[src/rtl/rv32i_pkg.sv]
// RV32I encoder types, funct constants and the shared field-to-word encoder.
// Latency: n/a (pure declarations and a combinational function).
// Backpressure: n/a.
package rv32i_pkg;

   localparam int ADW = 5;
   localparam int DPW = 32;

   typedef enum logic [6:0] {
      R_TYPE      = 7'b0110011,
      I_TYPE_ALU  = 7'b0010011,
      I_TYPE_LOAD = 7'b0000011,
      S_TYPE      = 7'b0100011,
      B_TYPE      = 7'b1100011
   } instr_type_t;

   typedef enum logic [3:0] {
      ADD_OP = 4'd0,
      SUB_OP = 4'd1,
      AND_OP = 4'd2,
      OR_OP  = 4'd3,
      XOR_OP = 4'd4,
      SLL_OP = 4'd5,
      SRL_OP = 4'd6,
      SRA_OP = 4'd7,
      BEQ_OP = 4'd8
   } alu_op_t;

   localparam logic [2:0] F3_ADD = 3'b000;
   localparam logic [2:0] F3_SUB = 3'b000;
   localparam logic [2:0] F3_AND = 3'b111;
   localparam logic [2:0] F3_OR  = 3'b110;
   localparam logic [2:0] F3_XOR = 3'b100;
   localparam logic [2:0] F3_SLL = 3'b001;
   localparam logic [2:0] F3_SRL = 3'b101;
   localparam logic [2:0] F3_SRA = 3'b101;
   localparam logic [2:0] F3_BEQ = 3'b000;
   localparam logic [2:0] F3_LW  = 3'b010;
   localparam logic [2:0] F3_SW  = 3'b010;
   localparam logic [6:0] F7_BASE = 7'b0000000;
   localparam logic [6:0] F7_ALT  = 7'b0100000;

   typedef struct packed {
      logic            illegal;
      logic [DPW-1:0]  word;
   } enc_t;

   // Field-level request -> {illegal, machine word}; word is don't-care when illegal.
   function automatic enc_t encode_instr(input logic [6:0]     i_type,
                                         input logic [3:0]     i_op,
                                         input logic [ADW-1:0] i_rd,
                                         input logic [ADW-1:0] i_rs1,
                                         input logic [ADW-1:0] i_rs2,
                                         input logic [12:0]    i_imm);
      enc_t       r;
      logic [2:0] f3;
      logic [6:0] f7;
      logic       alu_ok;
      logic       is_shift;
      r        = '0;
      f3       = F3_ADD;
      f7       = F7_BASE;
      alu_ok   = 1'b1;
      is_shift = 1'b0;
      case (i_op)
         ADD_OP:  f3 = F3_ADD;
         SUB_OP:  begin f3 = F3_SUB; f7 = F7_ALT; end
         AND_OP:  f3 = F3_AND;
         OR_OP:   f3 = F3_OR;
         XOR_OP:  f3 = F3_XOR;
         SLL_OP:  begin f3 = F3_SLL; is_shift = 1'b1; end
         SRL_OP:  begin f3 = F3_SRL; is_shift = 1'b1; end
         SRA_OP:  begin f3 = F3_SRA; f7 = F7_ALT; is_shift = 1'b1; end
         default: alu_ok = 1'b0;   // BEQ and undefined ops have no ALU encoding
      endcase
      case (i_type)
         R_TYPE: begin
            r.illegal = !alu_ok;
            r.word    = {f7, i_rs2, i_rs1, f3, i_rd, i_type};
         end
         I_TYPE_ALU: begin
            r.illegal = !alu_ok || (i_op == SUB_OP);
            if (is_shift)
               r.word = {f7, i_imm[4:0], i_rs1, f3, i_rd, i_type};
            else
               r.word = {i_imm[11:0], i_rs1, f3, i_rd, i_type};
         end
         I_TYPE_LOAD: begin
            r.word = {i_imm[11:0], i_rs1, F3_LW, i_rd, i_type};
         end
         S_TYPE: begin
            r.illegal = (i_op == BEQ_OP);
            r.word    = {i_imm[11:5], i_rs2, i_rs1, F3_SW, i_imm[4:0], i_type};
         end
         B_TYPE: begin
            r.illegal = (i_op != BEQ_OP) || i_imm[0];
            r.word    = {i_imm[12], i_imm[10:5], i_rs2, i_rs1, F3_BEQ,
                         i_imm[4:1], i_imm[11], i_type};
         end
         default: r.illegal = 1'b1;
      endcase
      return r;
   endfunction

endpackage

[src/rtl/rv32i_sync_fifo.sv]
// Generic synchronous FIFO with clear; head word shown combinationally on dout.
// Latency: a pushed word is visible at dout the cycle after push into an empty FIFO.
// Backpressure: push ignored when full, pop ignored when empty; clear wins over both.
module rv32i_sync_fifo #(
   parameter int DEPTH = 4,
   parameter int W     = 32
) (
   input  logic         clk,
   input  logic         rst,
   input  logic         clear,
   input  logic         push,
   input  logic         pop,
   input  logic [W-1:0] din,
   output logic [W-1:0] dout,
   output logic         full,
   output logic         empty
);

   localparam int AW = $clog2(DEPTH);

   logic [W-1:0] r_mem [DEPTH];
   logic [AW:0]  r_wp;
   logic [AW:0]  r_rp;

   // Pointer and storage update; storage is zeroed on reset so dout reads 0 out of reset.
   always_ff @(posedge clk or posedge rst) begin
      if (rst) begin
         r_wp <= '0;
         r_rp <= '0;
         for (int i = 0; i < DEPTH; i++) r_mem[i] <= '0;
      end else if (clear) begin
         r_wp <= '0;
         r_rp <= '0;
      end else begin
         if (push && !full) begin
            r_mem[r_wp[AW-1:0]] <= din;
            r_wp                <= r_wp + 1'b1;
         end
         if (pop && !empty) r_rp <= r_rp + 1'b1;
      end
   end

   assign dout  = r_mem[r_rp[AW-1:0]];
   assign empty = (r_wp == r_rp);
   assign full  = (r_wp[AW] != r_rp[AW]) && (r_wp[AW-1:0] == r_rp[AW-1:0]);

endmodule

[src/rtl/rv32i_instr_assembler.sv]
// Encodes RV32I field requests into words, queues them, streams them to imem at consecutive addresses.
// Latency: request accepted at cycle N appears on wr_valid/wr_data at N+1 when the queue was empty.
// Backpressure: req_ready drops only when the word queue is full; wr_ready stalls hold addr/data stable.
module rv32i_instr_assembler
   import rv32i_pkg::*;
#(
   parameter int             DEPTH     = 4,
   parameter int             IMW       = 32,
   parameter logic [IMW-1:0] BASE_ADDR = '0
) (
   input  logic           clk,
   input  logic           rst,
   input  logic           clear,
   input  logic           req_valid,
   output logic           req_ready,
   input  logic [6:0]     req_type,
   input  logic [3:0]     req_op,
   input  logic [ADW-1:0] req_rd,
   input  logic [ADW-1:0] req_rs1,
   input  logic [ADW-1:0] req_rs2,
   input  logic [12:0]    req_imm,
   output logic           wr_valid,
   input  logic           wr_ready,
   output logic [IMW-1:0] wr_addr,
   output logic [DPW-1:0] wr_data,
   output logic           err_illegal,
   output logic [7:0]     err_cnt,
   output logic [15:0]    wr_cnt
);

   enc_t           w_enc;
   logic           w_full;
   logic           w_empty;
   logic           w_acc;
   logic           w_push;
   logic           w_pop;
   logic           w_bad;
   logic [DPW-1:0] w_head;

   logic [IMW-1:0] r_addr;
   logic           r_err_ill;
   logic [7:0]     r_err_cnt;
   logic [15:0]    r_wr_cnt;

   assign w_enc     = encode_instr(req_type, req_op, req_rd, req_rs1, req_rs2, req_imm);
   // Held low while reset is asserted so no request is taken during reset.
   assign req_ready = !w_full && !rst;
   assign w_acc     = req_valid && req_ready;
   // clear discards whatever handshake happens in its cycle.
   assign w_push    = w_acc && !w_enc.illegal && !clear;
   assign w_bad     = w_acc &&  w_enc.illegal && !clear;
   assign w_pop     = !w_empty && wr_ready && !clear;

   rv32i_sync_fifo #(
      .DEPTH (DEPTH),
      .W     (DPW)
   ) u_fifo (
      .clk   (clk),
      .rst   (rst),
      .clear (clear),
      .push  (w_push),
      .pop   (w_pop),
      .din   (w_enc.word),
      .dout  (w_head),
      .full  (w_full),
      .empty (w_empty)
   );

   // Write address and written-word count advance once per completed memory write.
   always_ff @(posedge clk or posedge rst) begin
      if (rst) begin
         r_addr   <= BASE_ADDR;
         r_wr_cnt <= '0;
      end else if (clear) begin
         r_addr   <= BASE_ADDR;
         r_wr_cnt <= '0;
      end else if (w_pop) begin
         r_addr   <= r_addr + IMW'(4);
         r_wr_cnt <= r_wr_cnt + 16'd1;
      end
   end

   // Illegal-request pulse and saturating count.
   always_ff @(posedge clk or posedge rst) begin
      if (rst) begin
         r_err_ill <= 1'b0;
         r_err_cnt <= '0;
      end else begin
         r_err_ill <= w_bad;
         if (clear)
            r_err_cnt <= '0;
         else if (w_bad && (r_err_cnt != 8'hFF))
            r_err_cnt <= r_err_cnt + 8'd1;
      end
   end

   assign wr_valid    = !w_empty;
   assign wr_data     = w_head;
   assign wr_addr     = r_addr;
   assign err_illegal = r_err_ill;
   assign err_cnt     = r_err_cnt;
   assign wr_cnt      = r_wr_cnt;

endmodule

[config.mk]
export PLATFORM = ihp-sg13g2
export DESIGN_NAME = rv32i_instr_assembler
export DESIGN_NICKNAME = d
export VERILOG_FILES = /design/src/rtl/rv32i_pkg.sv /design/src/rtl/rv32i_sync_fifo.sv /design/src/rtl/rv32i_instr_assembler.sv
export SDC_FILE = /design/constraint.sdc
export NUM_CORES = 1
export LEC_CHECK = 0
export BUFFER_PORTS_ARGS = -buffer_cell sg13g2_buf_1
export CAP_MARGIN = 0
export CORE_MARGIN = 17
export CORE_UTILIZATION = 31
export DETAILED_ROUTE_END_ITERATION = 6
export PLACE_DENSITY = 0.61
export SYNTH_ARGS = -nofsm -noshare
export SYNTH_HDL_FRONTEND = slang
export SYNTH_SLANG_ARGS = --single-unit
[constraint.sdc]
create_clock -name clk -period 4.6 [get_ports clk]
set_clock_uncertainty 0.05 [all_clocks]
set_input_delay 0.69 -clock clk [delete_from_list [all_inputs] [get_ports clk]]
set_output_delay 0.69 -clock clk [all_outputs]
set_load 0.005 [all_outputs]
[ihp-sg13g2_excerpts/config.mk]
# From ihp-sg13g2/config.mk (excerpt)
# A value set with ?= is a default, which the design's own settings replace.
export DONT_USE_CELLS += \
sg13g2_lgcp_1 \
sg13g2_sighold \
sg13g2_slgcp_1 \
sg13g2_dfrbp_2
export IO_PLACER_V ?= Metal2
export IO_PLACER_H ?= Metal3
export MIN_ROUTING_LAYER    ?= Metal2
export MAX_ROUTING_LAYER    ?= Metal5
[ihp-sg13g2_excerpts/tech.lef]
# From ihp-sg13g2/lef/sg13g2_tech.lef (excerpt)
LAYER Metal1
  TYPE ROUTING ;
  DIRECTION HORIZONTAL ;
  PITCH 0.42 ;
  WIDTH 0.16 ;
END Metal1
LAYER Metal2
  TYPE ROUTING ;
  DIRECTION VERTICAL ;
  PITCH 0.48 ;
  WIDTH 0.20 ;
END Metal2
LAYER Metal3
  TYPE ROUTING ;
  DIRECTION HORIZONTAL ;
  PITCH 0.42 ;
  WIDTH 0.20 ;
END Metal3
LAYER Metal4
  TYPE ROUTING ;
  DIRECTION VERTICAL ;
  PITCH 0.48 ;
  WIDTH 0.20 ;
END Metal4
LAYER Metal5
  TYPE ROUTING ;
  DIRECTION HORIZONTAL ;
  PITCH 0.42 ;
  WIDTH 0.20 ;
END Metal5
# From ihp-sg13g2/lef/sg13g2_stdcell.lef (excerpt)
SITE CoreSite
  CLASS CORE ;
  SIZE 0.48 BY 3.78 ;
END CoreSite
[ihp-sg13g2_excerpts/setRC.tcl]
# From ihp-sg13g2/setRC.tcl (excerpt)
# Resistance in kohm and capacitance in pF, per um of wire. Final timing uses extracted values instead.
set_layer_rc -layer Metal2 -resistance 2.53519E-03 -capacitance 1.69121E-04
set_layer_rc -layer Metal3 -resistance 1.54329E-03 -capacitance 1.82832E-04
set_layer_rc -layer Metal4 -resistance 6.31424E-04 -capacitance 1.66454E-04
set_layer_rc -layer Metal5 -resistance 6.84051E-04 -capacitance 8.57431E-05
set_wire_rc -signal -resistance 2.07259E-03 -capacitance 1.73072E-04
set_wire_rc -clock -resistance 2.48603E-03 -capacitance 1.44812E-04
[ihp-sg13g2_excerpts/cells.lib]
/* Parts of the Liberty data used for synthesis and timing (excerpt, values as in the source).
   Cells: for some kinds of gate, the type with the most total area after synthesis of the first
   run. It also covers part of the worst setup path after layout of the first run. Some of that
   path's arcs have their delay table, with only the index points near the path's slews and loads.
   Of an arc's conditions, only those that set its delay on the path are kept. Everything else is
   left out. */
/* ihp-sg13g2/lib/sg13g2_stdcell_typ_1p20V_25C.lib */
library (sg13g2_stdcell_typ_1p20V_25C) {
  delay_model : table_lookup;
  capacitive_load_unit (1,pf);
  leakage_power_unit : "1pW";
  time_unit : "1ns";
  voltage_unit : "1V";
  nom_temperature : 25;
  nom_voltage : 1.2;
  operating_conditions (sg13g2_stdcell_typ_1p20V_25C) {
    process : 1;
    temperature : 25;
    voltage : 1.2;
  }
  lu_table_template (TIMING_DELAY_7x7ds1) {
    variable_1 : input_net_transition;
    variable_2 : total_output_net_capacitance;
  }
  cell (sg13g2_buf_1) {
    area : 7.2576;
    pin (X) {
      direction : "output";
      function : "A";
      timing () {
        related_pin : "A";
        timing_sense : positive_unate;
        timing_type : combinational;
        cell_rise (TIMING_DELAY_7x7ds1) {
          index_1 ("0.174, 0.3294");
          index_2 ("0.0648, 0.108");
          values ( \
            "0.286279, 0.406452", \
            "0.317797, 0.437829" \
          );
        }
        cell_fall (TIMING_DELAY_7x7ds1) {
          index_1 ("0.0186, 0.0966");
          index_2 ("0.001, 0.0234");
          values ( \
            "0.0526983, 0.107891", \
            "0.0854813, 0.142136" \
          );
        }
      }
    }
    pin (A) {
      direction : "input";
      capacitance : 0.00226339;
    }
  }
  cell (sg13g2_dfrbpq_1) {
    area : 48.9888;
    cell_leakage_power : 510.516;
    pin (Q) {
      direction : "output";
      function : "IQ";
      timing () {
        related_pin : "CLK";
        timing_sense : non_unate;
        timing_type : rising_edge;
        cell_rise (TIMING_DELAY_7x7ds1) {
          index_1 ("0.0186, 0.0966");
          index_2 ("0.039, 0.0648, 0.108");
          values ( \
            "0.264872, 0.336742, 0.456284", \
            "0.303134, 0.374646, 0.494267" \
          );
        }
      }
    }
    pin (CLK) {
      direction : "input";
      capacitance : 0.00276968;
    }
    pin (D) {
      direction : "input";
      capacitance : 0.00141962;
    }
    pin (RESET_B) {
      direction : "input";
      capacitance : 0.00508666;
    }
    ff (IQ,IQN) {
      clear : "RESET_B'";
      clocked_on : "CLK";
      next_state : "D";
    }
  }
  cell (sg13g2_mux4_1) {
    area : 38.1024;
    cell_leakage_power : 464.975;
    pin (X) {
      direction : "output";
      function : "(A0*(!S0*!S1))+(A1*(S0*!S1))+(A2*(!S0*S1))+(A3*(S0*S1))";
      timing () {
        related_pin : "S0";
        timing_sense : negative_unate;
        timing_type : combinational;
        when : "(A2 * !A3 * S1)";
        cell_fall (TIMING_DELAY_7x7ds1) {
          index_1 ("0.3294, 0.6408");
          index_2 ("0.001, 0.0234, 0.039");
          values ( \
            "0.296848, 0.377372, 0.417106", \
            "0.352369, 0.433161, 0.472763" \
          );
        }
      }
    }
    pin (A0) {
      direction : "input";
      capacitance : 0.0027824;
    }
    pin (A1) {
      direction : "input";
      capacitance : 0.00275974;
    }
    pin (A2) {
      direction : "input";
      capacitance : 0.00278105;
    }
    pin (A3) {
      direction : "input";
      capacitance : 0.00284281;
    }
    pin (S0) {
      direction : "input";
      capacitance : 0.00824878;
    }
    pin (S1) {
      direction : "input";
      capacitance : 0.00501805;
    }
  }
  cell (sg13g2_nand2_1) {
    area : 7.2576;
    cell_leakage_power : 81.2456;
    pin (Y) {
      direction : "output";
      function : "!(A*B)";
    }
    pin (A) {
      direction : "input";
      capacitance : 0.00288593;
    }
    pin (B) {
      direction : "input";
      capacitance : 0.00297812;
    }
  }
  cell (sg13g2_o21ai_1) {
    area : 9.072;
    cell_leakage_power : 126.64;
    pin (Y) {
      direction : "output";
      function : "!((A1+A2)*B1)";
    }
    pin (A1) {
      direction : "input";
      capacitance : 0.00337155;
    }
    pin (A2) {
      direction : "input";
      capacitance : 0.0033406;
    }
    pin (B1) {
      direction : "input";
      capacitance : 0.00320963;
    }
  }
}
* Cells and area after synthesis of the first run, for the excerpt's cell types
** Cells by type
- dfrbpq_1 :: number 177, area 8671.0 um2
- o21ai_1 :: number 133, area 1206.6 um2
- nand2_1 :: number 166, area 1204.8 um2
- mux4_1 :: number 29, area 1105.0 um2
- buf_1 :: number 33, area 239.5 um2
- types not in the excerpt (31) :: number 323, area 3391.1 um2
- all cells :: number 861, area 15817.9 um2

* Worst setup path after layout of the first run, arc by arc
With extracted wires. A load is pins plus wire; the timer also models wire resistance, so a delay can differ from the table's value at that load.
** Launch
- Kind :: register -> output
- Launch clock arrival :: 0.3638 ns
** Arcs
- dfrbpq_1 :: arc CLK->Q, edges rise->rise, wire delay to the input 0.0000 ns, slew at the input 0.0256 ns, output load 0.0782 pF, cell delay 0.3751 ns
- buf_1 :: arc A->X, edges rise->rise, wire delay to the input 0.0012 ns, slew at the input 0.3195 ns, output load 0.0741 pF, cell delay 0.3407 ns
- buf_1 :: arc A->X, edges rise->rise, wire delay to the input 0.0018 ns, slew at the input 0.3054 ns, output load 0.0961 pF, cell delay 0.3980 ns
- mux4_1 :: arc S0->X, edges rise->fall, wire delay to the input 0.0021 ns, slew at the input 0.3938 ns, output load 0.0102 pF, cell delay 0.3415 ns
- buf_1 :: arc A->X, edges fall->fall, wire delay to the input 0.0002 ns, slew at the input 0.0658 ns, output load 0.0090 pF, cell delay 0.0924 ns
** At the end point
- Arrival time :: 1.9170 ns
- Required time :: 3.8600 ns
- Slack :: 1.9430 ns

==> results of run 1 <==
## metrics by stage
stage | total power [mW] | instance area [µm²] | setup WS, ps | instances | hold slack [ps]
finish | 3.735 | 18260 | 1943 | 1076 | 232.1
global route | 3.833 | 18260 | 1799 | 1076 | 239.6
CTS | 3.755 | 18260 | 1910 | 1076 | 233.3
detailed placement | 2.194 | 16670 | 1862 | 1012 | 225.2
global placement | 2.194 | 16670 | 1966 | 1012 | 219.8
floorplan | 2.166 | 15840 | 1425 | 864 | 211.8
## power by group through the flow
| stage | Combinational [mW] | Clock (mW) | Sequential [mW] |
|---|---|---|---|
| after detailed placement | 0.0872 | 0 | 2.11 |
| after floorplan | 0.0536 | 0 | 2.11 |
| after global routing | 0.0963 | 1.65 | 2.09 |
| after CTS | 0.0875 | 1.58 | 2.09 |
| after global placement | 0.0867 | 0 | 2.11 |
| final | 0.0859 | 1.56 | 2.09 |
## cells in the final DEF (no fill, tap or decap), types with 13 or more instances in the layout
cell type | netlist | final
nand2_1 | 166 | 166
a21oi_1 | 17 | 17
nand4_1 | 20 | 20
inv_1 | 18 | 32
buf_8 | 2 | 33
mux4_1 | 29 | 29
o21ai_1 | 133 | 133
nand3_1 | 24 | 24
dfrbpq_1 | 177 | 177
xor2_1 | 25 | 25
nand2b_1 | 13 | 13
buf_16 | 2 | 16
nor2_1 | 80 | 80
xnor2_1 | 28 | 28
buf_1 | 33 | 217
## per-layer routing
metal / GRT usage / vias up / wire [µm]
Metal1: - / 3496 / -
Metal2: 0.1471 / 3123 / 16060
Metal3: 0.1051 / 67 / 15030
Metal4: 0 / 0 / 488
Metal5: 0 / - / 0
## cell families after synthesis
logic type | synth area share
simple gates | 0.1825
flops | 0.5482
compound gates | 0.09268
buf+inv | 0.05426
xor+xnor | 0.04864
mux | 0.07330
other cells | 0.0004588
## worst max-delay path by stage
stage                   start                 to  depth (start not counted)
3_5_place_dp      req_type[5]  u_fifo.r_mem[105]                         10
6_report       u_fifo.r_rp[0]        wr_data[17]                          4
2_1_floorplan             rst   u_fifo.r_mem[70]                          8
5_1_grt        u_fifo.r_rp[0]        wr_data[17]                          4
3_3_place_gp      req_type[5]  u_fifo.r_mem[106]                         11
4_1_cts        u_fifo.r_rp[0]        wr_data[17]                          4
## critical path: cells and delay by family, from the launching register on
family	cells	cell delay (ps)
muxes	1	340
buffers and inverters	3	830
DFF	1	380
## flip-flops by register name, indices dropped and copies added, names as in the netlist
name,count
err_cnt,8
err_illegal,1
u_fifo.r_mem,116
u_fifo.r_rp,3
u_fifo.r_wp,3
wr_addr,30
wr_cnt,16
## layout make-up
class | count | area [µm²]
fillers | 3140 | 32060
clock inverters | 15 | 81.65
clock buffers | 49 | 1504
flip-flops and latches | 177 | 8671
tie cells | 4 | 29.03
repair buffers | 218 | 1584
inverters | 19 | 107.1
multi-input cells | 594 | 6281
==> results by group, run 1 <==
STA
  • Setup violations, final: 0
  • Sum Neg Setup Slack: 0 ps
  • Tmin final: ~2700 ps
  • Max-slew violations: 0
  • Max-fanout violation count: 1
  • Fmax: ~380 MHz
  • Worst slew margin: 0.7894
  • Hold Fails Final Rpt: 0
  • Fin crit share: 0.5776
  • RSZ-0062 raised after global routing: no
  • Worst slew pin tran: 528.0 ps

Global route
  • First-pass GRT wire length: around 50 mm
  • Vias in the first global route: ~7,000
  • Largest net degree at the start of global routing: 17
  • Gr ovfl total: 0
  • Antenna violations before repair: 0
  • Tot GR Track Use: 0.06200

Clock network
  • Latest clock arrival within the worst-skew pair: ~370 ps
  • Worst-path clk slew: approximately 30 ps
  • CTS buffer count: 49
  • CTS Hold Buffers Added: 0
  • H-tree depth: 5
  • Post_cts resized: 0
  • CTS Buffer Depth: 3
  • CTS Root Cell: buf_8
  • TritonCTS clock tree: done
  • Post-CTS Setup Bufs: 0
  • Clock sink count: 177

Pwr
  • Lkg Pwr: 2102 nW
  • Sequential share of power: 0.559
  • Logic pwr share: 0.023
  • Sw frac: 0.1543
  • PwrDens: between 200 and 250 nW/µm²
  • Clock power share: 0.418
  • Internal power: 3.157 mW
  • Maximum VDD drop: about 0.0035 V
  • Switching pwr: between 500 and 600 µW

Synth
  • #FFs+latches synth: around 180
  • Seq/Total Area, Yosys: 0.5482
  • Top post-synthesis cells by count: dfrbpq_1 (177), nand2_1 (166), o21ai_1 (133), nor2_1 (80), buf_1 (33)
  • Ys flop type: dfrbpq_1
  • Top-count cell post-synth: dfrbpq_1
  • Distinct cell type count after synthesis: 36
  • Post-Syn Area: ~16,000 µm²
  • Gate Count Post-Synth: around 860
  • Synth Area per Inst: between 15 and 20 µm²
  • Cell taking the most area after synthesis: dfrbpq_1
  • Synthesis warning total: 1
  • Synth area leaders: dfrbpq_1 (55%), o21ai_1 (7.6%), nand2_1 (7.6%)
  • Synth top area share: 0.5482

Die
  • Die W: between 200 and 300 µm
  • Rows: just under 60
  • I/O Pins: about 140
  • Core area: 50,310 µm²
  • Die height: around 260 µm
  • DIE AREA: between 60,000 and 70,000 µm²
  • Tapcells: 0
  • Initial Util: 0.3144

Layout
  • Post-Route Utilization: 0.3629
  • Antenna diodes: 0
  • Layout net count: about 1,100
  • Layout area overhead: 15.43%
  • Share of cells above drive strength 1: 0.05576

Worst setup path
  • Worst Setup Path Type: flop to primary output
  • Critical Path Max Stage Delay: around 400 ps
  • Crit Path Max Fanout: 8
  • Critical-path cell list: buf_1 -> buf_1 -> mux4_1 -> buf_1
  • Worst r2r src: u_fifo.r_rp[0]
  • Critical Path RT: ~3900 ps
  • Worst R2R Setup Slack: 2450 ps
  • R2R Path End: u_fifo.r_mem[105]
  • Most used cell, CP: buf_1
  • Crit path launch type: flop
  • Worst R2R Path Depth: 8
  • CP arrival: approximately 1900 ps
  • CP max stage cell: buf_1
  • CP endpoint kind: primary output

Min path
  • WHS Endpoint: u_fifo.r_mem[101]
  • Hold Crit Class: flop to flop
  • Hold path cells: 2
  • HP Start: u_fifo.r_mem[101]

Detailed routing
  • # DRC: 0
  • Vias post-DR: about 6,700
  • 1st-pass router iterations: 5
  • WL per Instance: 29.35 µm
  • Initial DRC count: roughly 270
  • Via density: around 6.2
  • Routed wire length: ~32 mm
  • Post-route ant nets: 0

Placed design
  • Port Buffers: 130
  • Global placement routability congestion: 0.5528
  • Post-DP HPWL: around 24 mm

Run
  • Max-cap violations: 0

Status
  • Failing checks: fanout limit
  • Run status: finished, violations left
No activity file was read; power rests on OpenSTA's default activity.
==> inputs of run 2 (changes only) <==
PLACE_DENSITY = 0.59   (was 0.61)
clock period = 2.75 ns   (was 4.6 ns; I/O delays follow)
==> run 2 against run 1 <==
Net effect: the flow still finishes with violations (fanout limit); combinational power rose by 70%; largest power group unchanged; critical path type unchanged; via count grew 0.85%; largest cell class unchanged; power grew 67%; critical endpoint is now wr_data[13]; sequential share of layout area shrank 0.30 points; die area unchanged.
==> results by group, run 2 (synthesized netlist as in run 1, its figures left out) <==
STA
  • Fin crit share: 0.8384
  • Max-slew violations: 0
  • Max-fanout violation count: 1
  • RSZ-0062 raised after global routing: no
  • Fmax: 433.7 MHz
  • Setup violations, final: 0
  • Fin Hold WS: approximately 220 ps
  • Worst slew margin: 0.8064
  • Sum Neg Setup Slack: 0 ps
  • Tmin final: between 2000 and 2500 ps
  • Hold Fails Final Rpt: 0
  • Worst slew pin tran: slightly below 500 ps

Worst setup path
  • Crit path max-delay family: buffers and inverters
  • Critical Path RT: around 2300 ps
  • CP max stage cell: buf_1
  • Crit path launch type: flop
  • CP endpoint kind: primary output
  • R2R Path End: u_fifo.r_mem[84]
  • Most used cell, CP: buf_1
  • Critical-path cell list: buf_1 -> buf_1 -> mux4_1 -> buf_1
  • Worst R2R Path Depth: 8
  • Critical Path Max Stage Delay: roughly 400 ps
  • CP Launch Point: u_fifo.r_rp[0]
  • CP bufs+invs: 3
  • Worst r2r src: u_fifo.r_rp[0]
  • Worst Setup Path Type: flop to primary output
  • Worst R2R Setup Slack: around 910 ps
  • Crit Path Max Fanout: 8
  • CP arrival: approximately 1800 ps

Die
  • Core area: between 50,000 and 60,000 µm²
  • DIE AREA: 67,540 µm²
  • Tapcells: 0
  • Die W: between 200 and 300 µm
  • Initial Util: 0.3144
  • Die height: about 260 µm
  • Rows: slightly below 60
  • I/O Pins: roughly 140

Pwr
  • Lkg Pwr: between 2000 and 2500 nW
  • Clock power share: 0.417
  • Maximum VDD drop: 0.004033 V
  • Logic pwr share: 0.023
  • Switching pwr: 955.0 µW
  • Internal power: about 5.3 mW
  • Sequential share of power: 0.560
  • PwrDens: around 340 nW/µm²
  • Sw frac: 0.1531

Clock network
  • CTS buffer count: 49
  • CTS Root Cell: buf_8
  • CTS Hold Buffers Added: 0
  • Worst-path clk slew: 30 ps
  • CTS Buffer Depth: 3
  • Post-CTS Setup Bufs: 0
  • Latest clock arrival within the worst-skew pair: 370 ps
  • Clock sink count: between 150 and 200
  • TritonCTS clock tree: done
  • H-tree depth: 5
  • Post_cts resized: 0

Placed design
  • Placed cell areas: around 17,000 µm²
  • Post-DP HPWL: roughly 24 mm
  • Port Buffers: 130
  • Global placement routability congestion: around 0.54

Detailed routing
  • Vias post-DR: 6,743
  • WL per Instance: 29.31 µm
  • Routed wire length: about 32 mm
  • 1st-pass router iterations: 4
  • # DRC: 0
  • Post-route ant nets: 0
  • Via density: 6.198
  • Initial DRC count: 240

Layout
  • Share of cells above drive strength 1: 0.05974
  • Largest register FFs: 116
  • Top reg by flops: u_fifo.r_mem
  • Layout area overhead: 16.15%
  • Layout net count: roughly 1,100
  • Antenna diodes: 0
  • Most frequent cells in the layout: buf_1 (224), dfrbpq_1 (177), nand2_1 (166), o21ai_1 (133), nor2_1 (80)
  • Post-Route Utilization: 0.3652
  • Most common cell after layout, fill and taps aside: buf_1
  • Post-route cell area: between 15,000 and 20,000 µm²

Global route
  • Largest net degree at the start of global routing: 17
  • First-pass GRT wire length: around 49 mm
  • Tot GR Track Use: 0.06192
  • Antenna violations before repair: 0
  • Gr ovfl total: 0
  • Vias in the first global route: approximately 7,000

Status
  • Run status: finished, violations left
  • Failing checks: fanout limit

Min path
  • Hold path cells: 3
  • Hold Crit Class: primary input to flop
  • HP Start: req_rs1[0]
  • WHS Endpoint: u_fifo.r_mem[15]

Run
  • Max-cap violations: 0
## run 2: routing by layer
metal | vias to the layer above | global-route usage | wire, µm
Metal1 | 3518 | - | -
Metal5 | - | 0 | 0
Metal4 | 0 | 0 | 366
Metal3 | 75 | 0.1043 | 14950
Metal2 | 3150 | 0.1478 | 16570
## run 2: per-stage QoR
stage               power, mW  worst slack, ps  std cells
floorplan               3.616            588.3        864
global placement        3.672            618.9       1024
detailed placement      3.673            581.3       1024
CTS                     6.264            382.5       1088
global route            6.390            302.4       1088
finish                  6.239            444.4       1088
## run 2: cell type report
type	instances	area, µm²
tie cells	4	29.03
multi-input cells	594	6281
flip-flops and latches	177	8671
fillers	3129	31940
repair buffers	230	1695
clock inverters	15	81.65
clock buffers	49	1504
inverters	19	110.7
## run 2: power groups by stage
stage / Combinational (mW) / Sequential, mW / Clock, mW
6_report: 0.146 / 3.49 / 2.60
5_1_grt: 0.162 / 3.49 / 2.74
2_1_floorplan: 0.0896 / 3.53 / 0
3_5_place_dp: 0.147 / 3.53 / 0
3_3_place_gp: 0.147 / 3.53 / 0
4_1_cts: 0.148 / 3.49 / 2.62
## run 2: how the worst max path moves through the flow
stage,to,depth (start not counted)
floorplan,u_fifo.r_mem[70],8
global placement,err_cnt[3],9
detailed placement,err_cnt[3],8
CTS,wr_data[21],4
global route,wr_data[21],4
finish,wr_data[13],4
## run 2: worst reg2reg max path, stage by stage (launching register included)
cell and delay, ps:
dfrbpq_1 360, xnor2_1 140, and3_1 160, nor2_2 160
nand4_1 350, buf_2 210, buf_1 160, nand2_1 70
o21ai_1 50
==> inputs of run 3 (changes only) <==
PLACE_DENSITY = 0.61   (was 0.59)
clock period = 1.9 ns   (was 2.75 ns; I/O delays follow)
==> run 3 against run 2 <==
Net effect: power grew 45%; sequential share of layout area shrank 0.30 points; first-iteration DRC count grew 27%; non-clock buffer count grew 10; largest power group unchanged; the run still ends with fanout limit unresolved; sequential power grew 45%; routed wire length grew 0.71%; final area grew 0.66%; hold slack lost 130 ps; flip-flop and latch count is the same; critical path type unchanged; register-to-register slack lost 640 ps; die area is the same; global-route usage grew 0.065 points; critical endpoint unchanged.
==> results by group, run 3 (synthesized netlist as in run 1, its figures left out) <==
Die
  • Die height: ~260 µm
  • Rows: between 50 and 60
  • Initial Util: 0.3144
  • Die W: 259.9 µm
  • I/O Pins: 135
  • DIE AREA: between 60,000 and 70,000 µm²
  • Tapcells: 0
  • Core area: 50,310 µm²

STA
  • Hold Fails Final Rpt: 0
  • Tmin final: about 1700 ps
  • Max-slew violations: 0
  • Worst slew pin tran: about 350 ps
  • RSZ-0062 raised after global routing: no
  • Fin crit share: 0.9140
  • Sum Neg Setup Slack: 0 ps
  • Fmax: ~580 MHz
  • Max-fanout violation count: 1
  • Worst slew margin: 0.8624
  • Setup violations, final: 0

Layout
  • Share of cells above drive strength 1: 0.06831
  • Post-route cell area: roughly 18,000 µm²
  • Top reg by flops: u_fifo.r_mem
  • Most frequent cells in the layout: buf_1 (225), dfrbpq_1 (176), nand2_1 (166), o21ai_1 (133), nor2_1 (80)
  • Layout net count: about 1,100
  • Layout area overhead: 16.92%
  • Most common cell after layout, fill and taps aside: buf_1
  • Largest register FFs: roughly 120
  • Antenna diodes: 0

Detailed routing
  • Routed wire length: ~32 mm
  • Initial DRC count: a little over 300
  • Via density: about 6.2
  • # DRC: 0
  • WL per Instance: between 20 and 30 µm
  • Vias post-DR: a little under 7,000
  • Post-route ant nets: 0
  • 1st-pass router iterations: 4

Worst setup path
  • Worst R2R Setup Slack: about 270 ps
  • WP depth: 4
  • R2R Path End: u_fifo.r_mem[85]
  • Most used cell, CP: buf_4
  • Worst Setup Path Type: flop to primary output
  • CP arrival: roughly 1400 ps
  • Crit path max-delay family: buffers and inverters
  • Worst r2r src: u_fifo.r_rp[1]
  • Critical-path cell list: buf_4 -> buf_4 -> mux4_1 -> buf_1
  • Worst R2R Path Depth: 7
  • CP max stage cell: mux4_1
  • CP Launch Point: u_fifo.r_rp[0]
  • CP bufs+invs: 3
  • Crit path launch type: flop
  • CP endpoint kind: primary output
  • Critical Path RT: about 1600 ps
  • Crit Path Max Fanout: 8
  • Critical Path Max Stage Delay: between 200 and 300 ps

Clock network
  • H-tree depth: 5
  • Worst-path clk slew: about 30 ps
  • CTS Root Cell: buf_8
  • Clock sink count: around 180
  • Latest clock arrival within the worst-skew pair: about 370 ps
  • CTS Buffer Depth: 3
  • TritonCTS clock tree: done
  • CTS buffer count: ~50

Global route
  • First-pass GRT wire length: about 50 mm
  • Vias in the first global route: slightly above 7,000
  • Gr ovfl total: 0
  • Tot GR Track Use: 0.06256
  • Largest net degree at the start of global routing: 17
  • Antenna violations before repair: 0

Placed design
  • Global placement routability congestion: approximately 0.55
  • Post-DP HPWL: 24.52 mm
  • Placed cell areas: about 17,000 µm²
  • Port Buffers: 130

Status
  • Run status: finished, violations left
  • Failing checks: fanout limit

Pwr
  • Total power draw: 9.051 mW
  • Lkg Pwr: 2081 nW
  • Maximum VDD drop: around 0.012 V
  • PwrDens: 489.4 nW/µm²

Min path
  • Hold Crit Class: primary input to flop
  • Hold path cells: 3
  • HP Start: req_rs1[4]
  • WHS Endpoint: u_fifo.r_mem[19]

Run
  • Max-cap violations: 0
==> run 3: cell types whose count changed in the layout (fill, tap and decap cells not counted) <==
cell | previous run | this run
buf_4 | 0 | 7
buf_8 | 34 | 33
inv_8 | 0 | 1
inv_4 | 1 | 0
buf_1 | 224 | 225
buf_2 | 5 | 8
dfrbpq_1 | 177 | 176
dfrbpq_2 | 0 | 1
==> run 3: how the worst max path moves through the flow <==
stage / slack, ps / endpoint
floorplan: 260 / u_fifo.r_mem[70]
global placement: 90 / err_cnt[2]
detailed placement: 60 / u_fifo.r_mem[47]
CTS: 10 / wr_data[13]
global route: 30 / wr_data[25]
finish: 160 / wr_data[13]
==> run 3: worst register-to-register path, delay by kind of cell (launching register included) <==
kind	cells	stage delay (ps)
AND/OR/NAND/NOR	4	690
XOR/XNOR	1	120
flip-flops	1	290
buffers and inverters	1	220
AO/OA/AOI/OAI	1	120
==> run 3: metrics by stage <==
stage / utilization / instances / setup slack [ps] / hold WS, ps
after global routing: 0.3676 / 1098 / 30.56 / 85.21
final: 0.3676 / 1098 / 163.3 / 96.16
after floorplan: - / 864 / 257.5 / 211.8
after CTS: 0.3674 / 1097 / 11.77 / 70.16
after global placement: 0.3356 / 1033 / 91.64 / 220.6
after detailed placement: 0.3356 / 1033 / 58.24 / 225.4
==> run 3: repair_timing <==
item                       in CTS  in global routing
hold endpoints to repair        0                  0
pin swaps                       0                  1
gates resized for setup         3                  2
hold buffers                    0                  0
setup buffers                   0                  1
setup endpoints to repair      11                 17
==> run 3: final cells by class <==
type	count	area (µm²)
clock inverters	15	81.65
multi-input cells	594	6281
repair buffers	240	1807
flip-flops and latches	177	8673
tie cells	4	29.03
fillers	3171	31820
inverters	19	117.9
clock buffers	49	1504
==> run 3: power breakdown <==
part / total [mW] / switching (mW) / internal (mW)
Clock: 3.78 / 1.26 / 2.52
Combinational: 0.216 / 0.143 / 0.0729
Sequential: 5.06 / 0.00433 / 5.05
==> run 3: routing by layer <==
metal   track usage  vias up  routed length, µm
Metal4            0        0                476
Metal3       0.1052       79              14920
Metal1            -     3537                  -
Metal2       0.1495     3148              16710
Metal5            0        -                  0
